--- src/rtl/nri_divider.sv ---
// Iterative radix-2 non-restoring divider for DIV/DIVU/REM/REMU with valid/ready handshakes.
// Divide-by-zero and signed overflow bypass the iteration and complete one cycle after accept.
module nri_divider #(
    parameter int unsigned XLEN = 32
) (
    input  logic            i_clk,
    input  logic            i_rst,
    input  logic            i_valid,
    output logic            o_ready,
    input  logic [1:0]      i_op,
    input  logic [XLEN-1:0] i_dividend,
    input  logic [XLEN-1:0] i_divisor,
    output logic            o_valid,
    input  logic            i_ready,
    output logic [XLEN-1:0] o_result,
    output logic            o_busy
);

    localparam int unsigned CNT_W = $clog2(XLEN);

    typedef enum logic [1:0] {
        ST_IDLE,
        ST_RUN,
        ST_FIX,
        ST_DONE
    } state_t;

    state_t            state_q, state_d;
    logic [1:0]        op_q, op_d;
    logic [XLEN-1:0]   qd_q, qd_d;
    logic [XLEN-1:0]   dvm_q, dvm_d;
    logic [XLEN:0]     pr_q, pr_d;
    logic              qsign_q, qsign_d;
    logic              rsign_q, rsign_d;
    logic [CNT_W-1:0]  cnt_q, cnt_d;
    logic [XLEN-1:0]   result_q, result_d;

    logic              in_signed;
    logic              a_neg;
    logic              b_neg;
    logic              div_zero;
    logic              sgn_ovf;
    logic [XLEN:0]     shifted;
    logic [XLEN:0]     pr_step;
    logic [XLEN-1:0]   rem_fix;
    logic [XLEN-1:0]   quo_out;
    logic [XLEN-1:0]   rem_out;

    always_comb begin
        in_signed = ~i_op[0];
        a_neg     = in_signed & i_dividend[XLEN-1];
        b_neg     = in_signed & i_divisor[XLEN-1];
        div_zero  = (i_divisor == '0);
        sgn_ovf   = in_signed && (i_dividend == {1'b1, {(XLEN-1){1'b0}}}) && (i_divisor == '1);

        // qd holds the dividend magnitude; quotient bits shift in as dividend bits shift out
        shifted   = {pr_q[XLEN-1:0], qd_q[XLEN-1]};
        pr_step   = pr_q[XLEN] ? (shifted + {1'b0, dvm_q}) : (shifted - {1'b0, dvm_q});

        rem_fix   = pr_q[XLEN] ? (pr_q[XLEN-1:0] + dvm_q) : pr_q[XLEN-1:0];
        quo_out   = (qsign_q & ~op_q[0]) ? (~qd_q + 1'b1) : qd_q;
        rem_out   = (rsign_q & ~op_q[0]) ? (~rem_fix + 1'b1) : rem_fix;
    end

    always_comb begin
        state_d  = state_q;
        op_d     = op_q;
        qd_d     = qd_q;
        dvm_d    = dvm_q;
        pr_d     = pr_q;
        qsign_d  = qsign_q;
        rsign_d  = rsign_q;
        cnt_d    = cnt_q;
        result_d = result_q;

        unique case (state_q)
            ST_IDLE: begin
                if (i_valid) begin
                    op_d    = i_op;
                    qd_d    = a_neg ? (~i_dividend + 1'b1) : i_dividend;
                    dvm_d   = b_neg ? (~i_divisor + 1'b1) : i_divisor;
                    pr_d    = '0;
                    cnt_d   = '0;
                    qsign_d = a_neg ^ b_neg;
                    rsign_d = a_neg;
                    if (div_zero) begin
                        result_d = i_op[1] ? i_dividend : '1;
                        state_d  = ST_DONE;
                    end else if (sgn_ovf) begin
                        result_d = i_op[1] ? '0 : {1'b1, {(XLEN-1){1'b0}}};
                        state_d  = ST_DONE;
                    end else begin
                        state_d  = ST_RUN;
                    end
                end
            end
            ST_RUN: begin
                pr_d = pr_step;
                qd_d = {qd_q[XLEN-2:0], ~pr_step[XLEN]};
                if (cnt_q == CNT_W'(XLEN-1)) begin
                    cnt_d   = '0;
                    state_d = ST_FIX;
                end else begin
                    cnt_d   = cnt_q + CNT_W'(1);
                end
            end
            ST_FIX: begin
                result_d = op_q[1] ? rem_out : quo_out;
                state_d  = ST_DONE;
            end
            ST_DONE: begin
                if (i_ready) begin
                    state_d = ST_IDLE;
                end
            end
            default: state_d = ST_IDLE;
        endcase
    end

    always_ff @(posedge i_clk) begin
        if (i_rst) begin
            state_q  <= ST_IDLE;
            op_q     <= '0;
            qd_q     <= '0;
            dvm_q    <= '0;
            pr_q     <= '0;
            qsign_q  <= 1'b0;
            rsign_q  <= 1'b0;
            cnt_q    <= '0;
            result_q <= '0;
        end else begin
            state_q  <= state_d;
            op_q     <= op_d;
            qd_q     <= qd_d;
            dvm_q    <= dvm_d;
            pr_q     <= pr_d;
            qsign_q  <= qsign_d;
            rsign_q  <= rsign_d;
            cnt_q    <= cnt_d;
            result_q <= result_d;
        end
    end

    assign o_ready  = (state_q == ST_IDLE);
    assign o_busy   = (state_q != ST_IDLE);
    assign o_valid  = (state_q == ST_DONE);
    assign o_result = result_q;

endmodule
--- config.mk ---
export PLATFORM = asap7
export DESIGN_NAME = nri_divider
export DESIGN_NICKNAME = d
export VERILOG_FILES = /design/src/rtl/nri_divider.sv
export SDC_FILE = /design/constraint.sdc
export NUM_CORES = 1
export LEC_CHECK = 0
export ABC_AREA = 1
export BUFFER_PORTS_ARGS = -buffer_cell BUFx2_ASAP7_75t_R
export CELL_PAD_IN_SITES_DETAIL_PLACEMENT = 1
export CELL_PAD_IN_SITES_GLOBAL_PLACEMENT = 1
export CORE_MARGIN = 3
export CORE_UTILIZATION = 42
export CORNER = TC
export DETAILED_ROUTE_END_ITERATION = 6
export PLACE_DENSITY_LB_ADDON = 0.1
export REMOVE_ABC_BUFFERS = 1
export SETUP_SLACK_MARGIN = 10.0
export SYNTH_ARGS = -nofsm -noshare
export SYNTH_HDL_FRONTEND = slang
export SYNTH_SLANG_ARGS = --single-unit
--- constraint.sdc ---
# times in ps, capacitances in fF
create_clock -name i_clk -period 625 [get_ports i_clk]
set_clock_uncertainty 20 [all_clocks]
set_input_delay 125 -clock i_clk [delete_from_list [all_inputs] [get_ports i_clk]]
set_output_delay 125 -clock i_clk [all_outputs]
set_load 5 [all_outputs]
==> results of run 1 <==
[state kept, by name, indices dropped and copies added, names as in the netlist]
register  count
pr_q         33
dvm_q        32
o_result     32
qd_q         32
cnt_q         5
op_q          2
state_q       2
qsign_q       1
rsign_q       1
[power by group through the flow]
stage               logic [mW]  registers (mW)  clock network (mW)
floorplan                 1.21           0.409                   0
global placement          1.41           0.406                   0
detailed placement        1.42           0.406                   0
CTS                       1.43           0.398               0.392
global route              1.50           0.402               0.401
finish                    1.43           0.399               0.388
[cell families (layout without fill, tap and decap cells)]
kind of cell               Yosys count  in the layout  share of synthesized area
and+or+nand+nor                    998            998                      0.330
AOI/OAI and AO/OA                  846            846                      0.319
buffers and inverters              511            559                     0.0969
xor gates and xnor gates           195            195                      0.109
DFF                                140            140                      0.143
adders and majority gates            4              4                    0.00235
[layer usage]
layer  wire length (um)  track usage  part of all wire
M2                 3700        0.238              0.42
M3                 4190        0.200              0.47
M4                  750       0.0264             0.084
M5                  234       0.0208             0.026
M6                    0            0                 0
M7                    0            0                 0
[through the flow]
stage | instance area, um2 | std cells | power (mW)
after detailed placement | 294 | 2946 | 1.83
after floorplan | 274 | 2545 | 1.62
final | 303 | 2980 | 2.22
after global placement | 294 | 2946 | 1.82
after global routing | 303 | 2980 | 2.30
after CTS | 303 | 2978 | 2.22
[cells in the mapped netlist (2+ instances only)]
cell,number
AOI21x1,236
OA211x2,23
OAI21x1,182
BUFx2,116
BUFx6f,4
NAND3x1,42
NOR2x1,321
OA21x2,173
AO32x1,13
OAI22x1,7
DFFHQNx1,140
NOR3x1,17
NAND2x2,13
AO21x1,200
AND3x4,3
XNOR2x2,49
NOR2x2,9
NAND2x1,328
MAJx2,2
AO22x1,4
AND2x2,117
XOR2x2,146
AND5x1,12
OR2x2,7
BUFx4f,6
AOI211x1,5
INVx2,6
OR3x1,41
INVx1,356
FAx1,2
AND4x1,20
OR5x1,3
BUFx3,23
OR4x1,10
AND3x1,53
[final cells by class]
cell class | count | area, um2
clock buffers | 22 | 6.66
flip-flops and latches | 140 | 40.9
fillers | 4776 | 364
inverters | 362 | 16.0
clock inverters | 10 | 1.90
multi-input cells | 2043 | 217
well taps | 238 | 6.94
repair buffers | 165 | 13.6
[how the worst max path moves through the flow]
stage                           start                         to  slack, ps  cells past startpoint
2_1_floorplan   pr_q[32]$_SDFFE_PP0P_  o_result[26]$_SDFFE_PP0P_       -455                     17
3_3_place_gp             i_divisor[2]   o_result[4]$_SDFFE_PP0P_          7                     14
3_5_place_dp             i_divisor[2]   o_result[8]$_SDFFE_PP0P_        0.7                     14
4_1_cts         dvm_q[0]$_SDFFE_PP0P_  o_result[28]$_SDFFE_PP0P_         25                     20
5_1_grt         dvm_q[7]$_SDFFE_PP0P_      pr_q[32]$_SDFFE_PP0P_         11                     17
6_report       dvm_q[10]$_SDFFE_PP0P_      pr_q[32]$_SDFFE_PP0P_         32                     17
[worst register-to-register path, stage by stage, from the launching register on]
cell and delay, ps:
DFFHQNx1 90, AND4x1 57, NAND3x1 30, NAND2x1 35, AND2x2 31, OAI21x1 16
NAND2x1 35, NOR2x1 34, NAND2x1 23, NOR2x1 16, NAND2x1 25, AOI21x1 31
NAND2x1 23, NOR2x1 20, OAI21x1 18, NAND2x1 15, OR2x2 31, AOI21x1 19
[timing repair]
action	in CTS	in global routing
resized for setup	1	7
setup buffers	0	2
pin swaps	0	1
endpoints found under the hold margin	0	0
gates cloned	0	0
setup endpoints to repair	2	5
==> impl_metrics.json, run 1 <==
{
  "outcome": "completed",
  "netlist.area_leader.share": 0.143,
  "port_buffers": 104,
  "maxSlewHeadroom": 0.268,
  "ctsHoldBuffers": 0,
  "num_vias": 23500,
  "syn-cell-area_um2": 286,
  "clk_latency_ps": 90,
  "finalHoldViolations": 0,
  "cp_num_buf_inv": 0,
  "ir_drop_mv": 2.75,
  "synth_ff_type": "DFFHQNx1",
  "layout_common_cells": "INVx1 (351), NAND2x1 (328), NOR2x1 (321), AOI21x1 (236), AO21x1 (200)",
  "grt-ovfl-total": 0,
  "p_comb_frac": 0.646,
  "postRouteAntennaNets": 0,
  "grt_pass1_wl_um": 12900,
  "die_x_um": 32.1,
  "p_seq_frac": 0.180,
  "setup-violations-final": 0,
  "rsz0062_at_grt": "false",
  "holdPathEnd": "o_result[0]$_SDFFE_PP0P_",
  "drtIter0Drc": 396,
  "async_flop_share": 0,
  "hp-start": "o_result[0]$_SDFFE_PP0P_",
  "cts_max_level": 4,
  "r2r_start": "dvm_q[10]$_SDFFE_PP0P_",
  "swShare": 0.494,
  "setup_ws_ps": 32.4,
  "firstDrtPassIters": 4,
  "r2r_slack_ps": 32,
  "pre_cts_ws_ps": 0.704,
  "cts.clk_slew.worst_paths_ps": 15,
  "io_pins": 105,
  "layout_min_cycle_time_ps": 593,
  "synth_top_cell_by_area": "DFFHQNx1",
  "r2r_cells": 17,
  "synth.distinct_cells": 40,
  "r2r-end": "pr_q[32]$_SDFFE_PP0P_",
  "syn_to_final_growth_pct": 6.18,
  "nets": 2801,
  "final_common_cell": "INVx1",
  "tns_ps": 0,
  "start_util": 0.428,
  "internal_power_mw": 1.12,
  "clockPowerShare": 0.175,
  "maxSlewViolCount": 0,
  "hpwl_um": 7130,
  "fmax_ghz": 1.69,
  "cts_root_buf": "BUFx8",
  "power_leakage_nw": 266,
  "cpMostUsedCell": "NAND2x1",
  "crit_slowest_cell": "DFFHQNx1",
  "yosys-top-cells-area": "DFFHQNx1 (14%), NAND2x1 (10%), NOR2x1 (9.8%), AOI21x1 (9.6%), XOR2x2 (8.2%)",
  "syn_inst": 2694,
  "wl_per_cell_um": 2.98,
  "layout-drive-gt1-share": 0.278,
  "period_share": 0.948,
  "start_kind": "flip-flop",
  "finish.utilization": 0.454,
  "powerDensity_nw_per_um2": 7320,
  "cts_max_path_buffers": 2,
  "track_usage": 0.101,
  "cts_buffers": 17,
  "core.rowCount": 95,
  "diodes": 0,
  "die_area_um2": 1030,
  "ys_seq_area_frac": 0.143,
  "grt_max_degree": 52,
  "cts_tree": "done",
  "yosysWarnings": 1,
  "worst-setup-path-type": "reg2reg",
  "grt_pass1_vias": 21400,
  "routed_wl_um": 8880,
  "worst_setup_path_end_kind": "flip-flop",
  "tightestPinTransition_ps": 234,
  "path_cells": "AND4x1 > NAND3x1 > NAND2x1 > AND2x2 > OAI21x1 > NAND2x1 > NOR2x1 > NAND2x1 > NOR2x1 > NAND2x1 > AOI21x1 > NAND2x1 > NOR2x1 > OAI21x1 > NAND2x1 > OR2x2 > AOI21x1",
  "worstHoldPathCells": 1,
  "routed_via_density": 7.89,
  "core_um2": 668,
  "required_ps": 667,
  "crit_arrival_ps": 635,
  "drv_cap": 0,
  "syn_avg_cell_area_um2": 0.106,
  "switchingPower_mw": 1.10,
  "min_path_type": "reg2reg",
  "crit_family": "simple AND/OR/NAND/NOR gates",
  "ys_ff_latch": 140,
  "crit_fanout": 9,
  "dieHeight_um": 32.1,
  "holdWs_ps": 33.9,
  "clkSinkCount": 140,
  "routabilityCongestion": 0.613,
  "drc": 0,
  "max_stage_delay_ps": 90
}
(Power assumes the default switching activity.)
==> run 2, diff against run 1 <==
--- a/config.mk
+++ b/config.mk
@@ -7,13 +7,10 @@
 export LEC_CHECK = 0
 export ABC_AREA = 1
 export BUFFER_PORTS_ARGS = -buffer_cell BUFx2_ASAP7_75t_R
-export CELL_PAD_IN_SITES_DETAIL_PLACEMENT = 1
-export CELL_PAD_IN_SITES_GLOBAL_PLACEMENT = 1
 export CORE_MARGIN = 3
 export CORE_UTILIZATION = 42
 export CORNER = TC
 export DETAILED_ROUTE_END_ITERATION = 6
-export PLACE_DENSITY_LB_ADDON = 0.1
 export REMOVE_ABC_BUFFERS = 1
 export SETUP_SLACK_MARGIN = 10.0
 export SYNTH_ARGS = -nofsm -noshare
==> impl_metrics.json, run 2 (synthesis results as in run 1) <==
{
  "max_stage_delay_ps": 85,
  "cts_max_path_buffers": 2,
  "start_util": 0.428,
  "multiInputGateArea_um2": 217,
  "crit_fanout": 43,
  "path_cells": "INVx3 > BUFx10 > AO21x1 > NAND2x2 > INVx2 > AOI21x1 > OAI21x1 > NAND2x1 > NOR2x1 > AND2x2 > INVx2 > NOR2x1 > NAND3x1 > INVx2 > NOR2x1 > OAI21x1 > AO21x1 > AOI21x1",
  "num_vias": 22700,
  "outcome": "completed",
  "swShare": 0.483,
  "r2r_slack_ps": 25,
  "period_share": 0.960,
  "layout_common_cells": "INVx1 (351), NAND2x1 (328), NOR2x1 (321), AOI21x1 (236), AO21x1 (200)",
  "powerDensity_nw_per_um2": 7280,
  "maxSlewHeadroom": 0.179,
  "start_kind": "flip-flop",
  "syn_to_final_growth_pct": 5.49,
  "maxSlewViolCount": 0,
  "setup.worst_path.start": "pr_q[32]$_SDFFE_PP0P_",
  "crit_slowest_cell": "DFFHQNx2",
  "rsz0062_at_grt": "false",
  "port_buffers": 104,
  "io_pins": 105,
  "clk_latency_ps": 102,
  "cts_max_level": 4,
  "routed_via_density": 7.64,
  "routed_wl_um": 7880,
  "routabilityCongestion": 0.621,
  "r2r_cells": 18,
  "required_ps": 678,
  "grt-ovfl-total": 0,
  "r2r-end": "pr_q[28]$_SDFFE_PP0P_",
  "nets": 2791,
  "ctsHoldBuffers": 0,
  "clkSinkCount": 140,
  "clockPowerShare": 0.177,
  "tns_ps": 0,
  "crit_arrival_ps": 654,
  "finish.utilization": 0.451,
  "power_leakage_nw": 264,
  "layout.filler_cells": 3689,
  "p_comb_frac": 0.642,
  "firstDrtPassIters": 4,
  "regArea_um2": 40.8,
  "worst-setup-path-type": "reg2reg",
  "grt_max_degree": 53,
  "largest_register_ff_count": 33,
  "grt_pass1_wl_um": 11600,
  "postRouteAntennaNets": 0,
  "setup-violations-final": 0,
  "grt_pass1_vias": 20500,
  "layout_min_cycle_time_ps": 600,
  "hpwl_um": 6420,
  "worst_setup_path_end_kind": "flip-flop",
  "drtIter0Drc": 382,
  "finalHoldViolations": 0,
  "core_um2": 668,
  "die_x_um": 32.1,
  "p_seq_frac": 0.181,
  "holdWs_ps": 35.3,
  "tightestPinTransition_ps": 263,
  "r2r_start": "pr_q[32]$_SDFFE_PP0P_",
  "regMostFlops": "pr_q",
  "internal_power_mw": 1.13,
  "drc": 0,
  "diodes": 0,
  "dieHeight_um": 32.1,
  "final_common_cell": "INVx1",
  "cts_root_buf": "BUFx8",
  "cts_buffers": 17,
  "min_path_type": "reg2reg",
  "drv_cap": 0,
  "layout-drive-gt1-share": 0.273,
  "cts_tree": "done",
  "switchingPower_mw": 1.06,
  "worstSetupEndpoint": "pr_q[28]$_SDFFE_PP0P_",
  "ir_drop_mv": 3.50,
  "track_usage": 0.0896,
  "fmax_ghz": 1.67,
  "wl_per_cell_um": 2.65,
  "die_area_um2": 1030,
  "core.rowCount": 95,
  "cts.clk_slew.worst_paths_ps": 14
}
## run 2: changes by cell type in the layout (fill, tap and decap cells not counted)
| cell | delta |
|---|---|
| INVx6 | -1 |
| BUFx2 | +1 |
| DFFHQNx2 | -7 |
| DFFHQNx1 | +7 |
| BUFx3 | -7 |
| INVx3 | -1 |
| BUFx6f | -2 |
| CKINVDCx6p67 | -1 |
| BUFx4f | +4 |
| CKINVDCx5p33 | -3 |
## run 2: worst min-delay path by stage
stage	start	endpoint	slack (ps)	cells after the start
3_3_place_gp	o_result[0]$_SDFFE_PP0P_	o_result[0]$_SDFFE_PP0P_	33	1
2_1_floorplan	o_result[0]$_SDFFE_PP0P_	o_result[0]$_SDFFE_PP0P_	31	1
6_report	o_result[0]$_SDFFE_PP0P_	o_result[0]$_SDFFE_PP0P_	35	1
4_1_cts	o_result[0]$_SDFFE_PP0P_	o_result[0]$_SDFFE_PP0P_	35	1
5_1_grt	i_op[1]	op_q[1]$_SDFFE_PP0P_	35	2
3_5_place_dp	o_result[0]$_SDFFE_PP0P_	o_result[0]$_SDFFE_PP0P_	35	1
## run 2: critical path, delay by kind of cell, from the launching register on
kind | cells | cell delay [ps]
AOI/OAI and AO/OA | 6 | 154
buffers and inverters | 5 | 92
DFF | 1 | 85
and+or+nand+nor | 7 | 179
## run 2: metal layers
metal,routed length (um),global-route usage,part of all wire,up-vias
M1,-,-,-,8806
M2,3120,0.203,0.40,12600
M3,3860,0.185,0.49,1157
M4,664,0.0225,0.084,139
M5,233,0.0217,0.030,2
M6,0,0,0,2
M7,3,0,0.00038,-
## run 2: power groups by stage
stage / Clock [mW] / Sequential (mW) / Combinational (mW)
CTS: 0.390 / 0.397 / 1.40
detailed placement: 0 / 0.405 / 1.40
global placement: 0 / 0.405 / 1.38
finish: 0.388 / 0.398 / 1.41
global route: 0.401 / 0.401 / 1.47
floorplan: 0 / 0.409 / 1.21
## run 2: repair_timing
action                     in CTS  in global routing
setup buffers                   0                  0
resized for setup               0                  1
setup endpoints to repair       0                  1
## run 2: per-stage QoR
| stage | cells | cell area [um2] | power, mW | setup slack, ps |
|---|---|---|---|---|
| floorplan | 2545 | 274 | 1.62 | -455 |
| global placement | 2938 | 293 | 1.79 | 3.02 |
| detailed placement | 2938 | 293 | 1.80 | -4.76 |
| CTS | 2970 | 301 | 2.19 | 20.4 |
| global route | 2970 | 301 | 2.27 | 14.2 |
| finish | 2970 | 301 | 2.19 | 24.8 |
## run 2: final cells by class
cell class | instances | share of cell area
clock buffer | 28 | 0.0246
clock inverter | 4 | 0.00131
inverter | 362 | 0.0531
multi-input combinational | 2043 | 0.721
sequential | 140 | 0.136
tap | 238 | 0.0230
timing repair buffer | 155 | 0.0414
==> run 3, diff against run 2 <==
==> constraint.sdc (replaced) <==
# times in ps, capacitances in fF
create_clock -name i_clk -period 770 [get_ports i_clk]
set_clock_uncertainty 20 [all_clocks]
set_input_delay 154 -clock i_clk [delete_from_list [all_inputs] [get_ports i_clk]]
set_output_delay 154 -clock i_clk [all_outputs]
set_load 5 [all_outputs]
==> impl_metrics.json, run 3 (synthesis results as in run 1) <==
{
  "ir_drop_mv": 2.93,
  "cts.repair.resized": 0,
  "layout_min_cycle_time_ps": 658,
  "outcome": "completed",
  "cts.clk_slew.worst_paths_ps": 15,
  "r2r_slack_ps": 112,
  "r2r_start": "dvm_q[0]$_SDFFE_PP0P_",
  "start_util": 0.428,
  "routed_wl_um": 7860,
  "grt_max_degree": 53,
  "dieHeight_um": 32.1,
  "drc": 0,
  "grt_pass1_vias": 20200,
  "core_um2": 668,
  "worst_setup_path_end_kind": "flip-flop",
  "cts_tree": "done",
  "worstHoldPathCells": 1,
  "finish.utilization": 0.448,
  "diodes": 0,
  "largest_register_ff_count": 33,
  "cts_setup_buffers": 0,
  "power_leakage_nw": 259,
  "cts_root_buf": "BUFx8",
  "final_common_cell": "INVx1",
  "start_kind": "flip-flop",
  "grt-ovfl-total": 0,
  "num_vias": 22600,
  "layout.filler_cells": 3599,
  "regMostFlops": "pr_q",
  "clk_latency_ps": 90,
  "postPlaceCellArea_um2": 291,
  "wl_per_cell_um": 2.67,
  "die_x_um": 32.1,
  "port_buffers": 104,
  "routabilityCongestion": 0.605,
  "die_area_um2": 1030,
  "syn_to_final_growth_pct": 4.60,
  "postRouteAntennaNets": 0,
  "r2r-end": "o_result[26]$_SDFFE_PP0P_",
  "grt_pass1_wl_um": 11500,
  "fmax_ghz": 1.52,
  "core.rowCount": 95,
  "required_ps": 810,
  "drtIter0Drc": 316,
  "cts_max_path_buffers": 2,
  "maxSlewViolCount": 0,
  "min_path_type": "reg2reg",
  "final_area_um2": 299,
  "tightestPinTransition_ps": 246,
  "r2r_cells": 20,
  "cts_max_level": 4,
  "cts_buffers": 17,
  "maxSlewHeadroom": 0.232,
  "worst-setup-path-type": "reg2reg",
  "routed_via_density": 7.69,
  "hp-start": "o_result[0]$_SDFFE_PP0P_",
  "io_pins": 105,
  "firstDrtPassIters": 5,
  "setup.worst_path.start": "dvm_q[0]$_SDFFE_PP0P_",
  "layout_common_cells": "INVx1 (351), NAND2x1 (328), NOR2x1 (321), AOI21x1 (236), AO21x1 (200)",
  "pre_cts_ws_ps": 56.5,
  "power_mw": 1.77,
  "layout-drive-gt1-share": 0.264,
  "setup_ws_ps": 112,
  "track_usage": 0.0888,
  "crit_fanout": 10,
  "powerDensity_nw_per_um2": 5920,
  "rsz0062_at_grt": "false",
  "ctsHoldBuffers": 0,
  "finalHoldViolations": 0,
  "hpwl_um": 6330,
  "crit_arrival_ps": 698,
  "clkSinkCount": 140,
  "holdPathEnd": "o_result[0]$_SDFFE_PP0P_",
  "drv_cap": 0,
  "setup-violations-final": 0,
  "nets": 2761,
  "period_share": 0.855
}
## run 3: cell count changes in the layout (fill, tap and decap cells not counted), sizes merged
cell | previous run | this run
BUF | 183 | 150
CKINVDC | 0 | 2
INV | 366 | 367
## run 3: how the worst max path moves through the flow
stage	end	slack, ps
floorplan	o_result[26]$_SDFFE_PP0P_	-310
global placement	o_result[14]$_SDFFE_PP0P_	63
detailed placement	o_result[14]$_SDFFE_PP0P_	56
CTS	o_result[26]$_SDFFE_PP0P_	125
global route	o_result[26]$_SDFFE_PP0P_	84
finish	o_result[26]$_SDFFE_PP0P_	112
## run 3: per-stage QoR
step	hold WS, ps	TNS (ps)	instances
2_1_floorplan	31.4	-15466	2545
3_3_place_gp	33.1	0	2908
3_5_place_dp	34.1	0	2908
4_1_cts	34.2	0	2940
5_1_grt	36.2	0	2940
6_report	33.7	0	2940
## run 3: area by class of cell
cell class | instances | area, um2 | area share
clock buffer | 25 | 7.06 | 0.0236
tap | 238 | 6.94 | 0.0232
timing repair buffer | 125 | 9.67 | 0.0324
inverter | 362 | 16.0 | 0.0536
clock inverter | 7 | 1.14 | 0.00381
sequential | 140 | 40.8 | 0.137
multi-input combinational | 2043 | 217 | 0.727
## run 3: report_power, final
group | switching [mW] | internal (mW)
clock | 0.114 | 0.200
combinational | 0.677 | 0.443
sequential | 0.0695 | 0.264
total | 0.861 | 0.907
## run 3: routing by layer
layer | track usage | up-vias | wire (um)
M1 | - | 8747 | -
M2 | 0.199 | 12500 | 3060
M3 | 0.185 | 1183 | 3870
M4 | 0.0187 | 159 | 642
M5 | 0.0255 | 2 | 295
M6 | 0 | 0 | 1
M7 | 0 | - | 0
## run 3: worst max-delay path, stage by stage, from the launching register on
cell and delay, ps:
DFFHQNx1 97, NOR2x2 29, FAx1 45, INVx1 38, NAND2x2 26, NAND2x1 12
OAI21x1 19, NOR2x1 21, NAND2x1 27, NOR2x2 22, NAND2x2 19, NOR3x1 28
NAND3x1 49, NOR2x2 41, NAND2x1 22, NOR2x1 18, AO21x1 29, AND2x2 22
NOR2x1 13, OAI21x1 12, AOI21x1 12
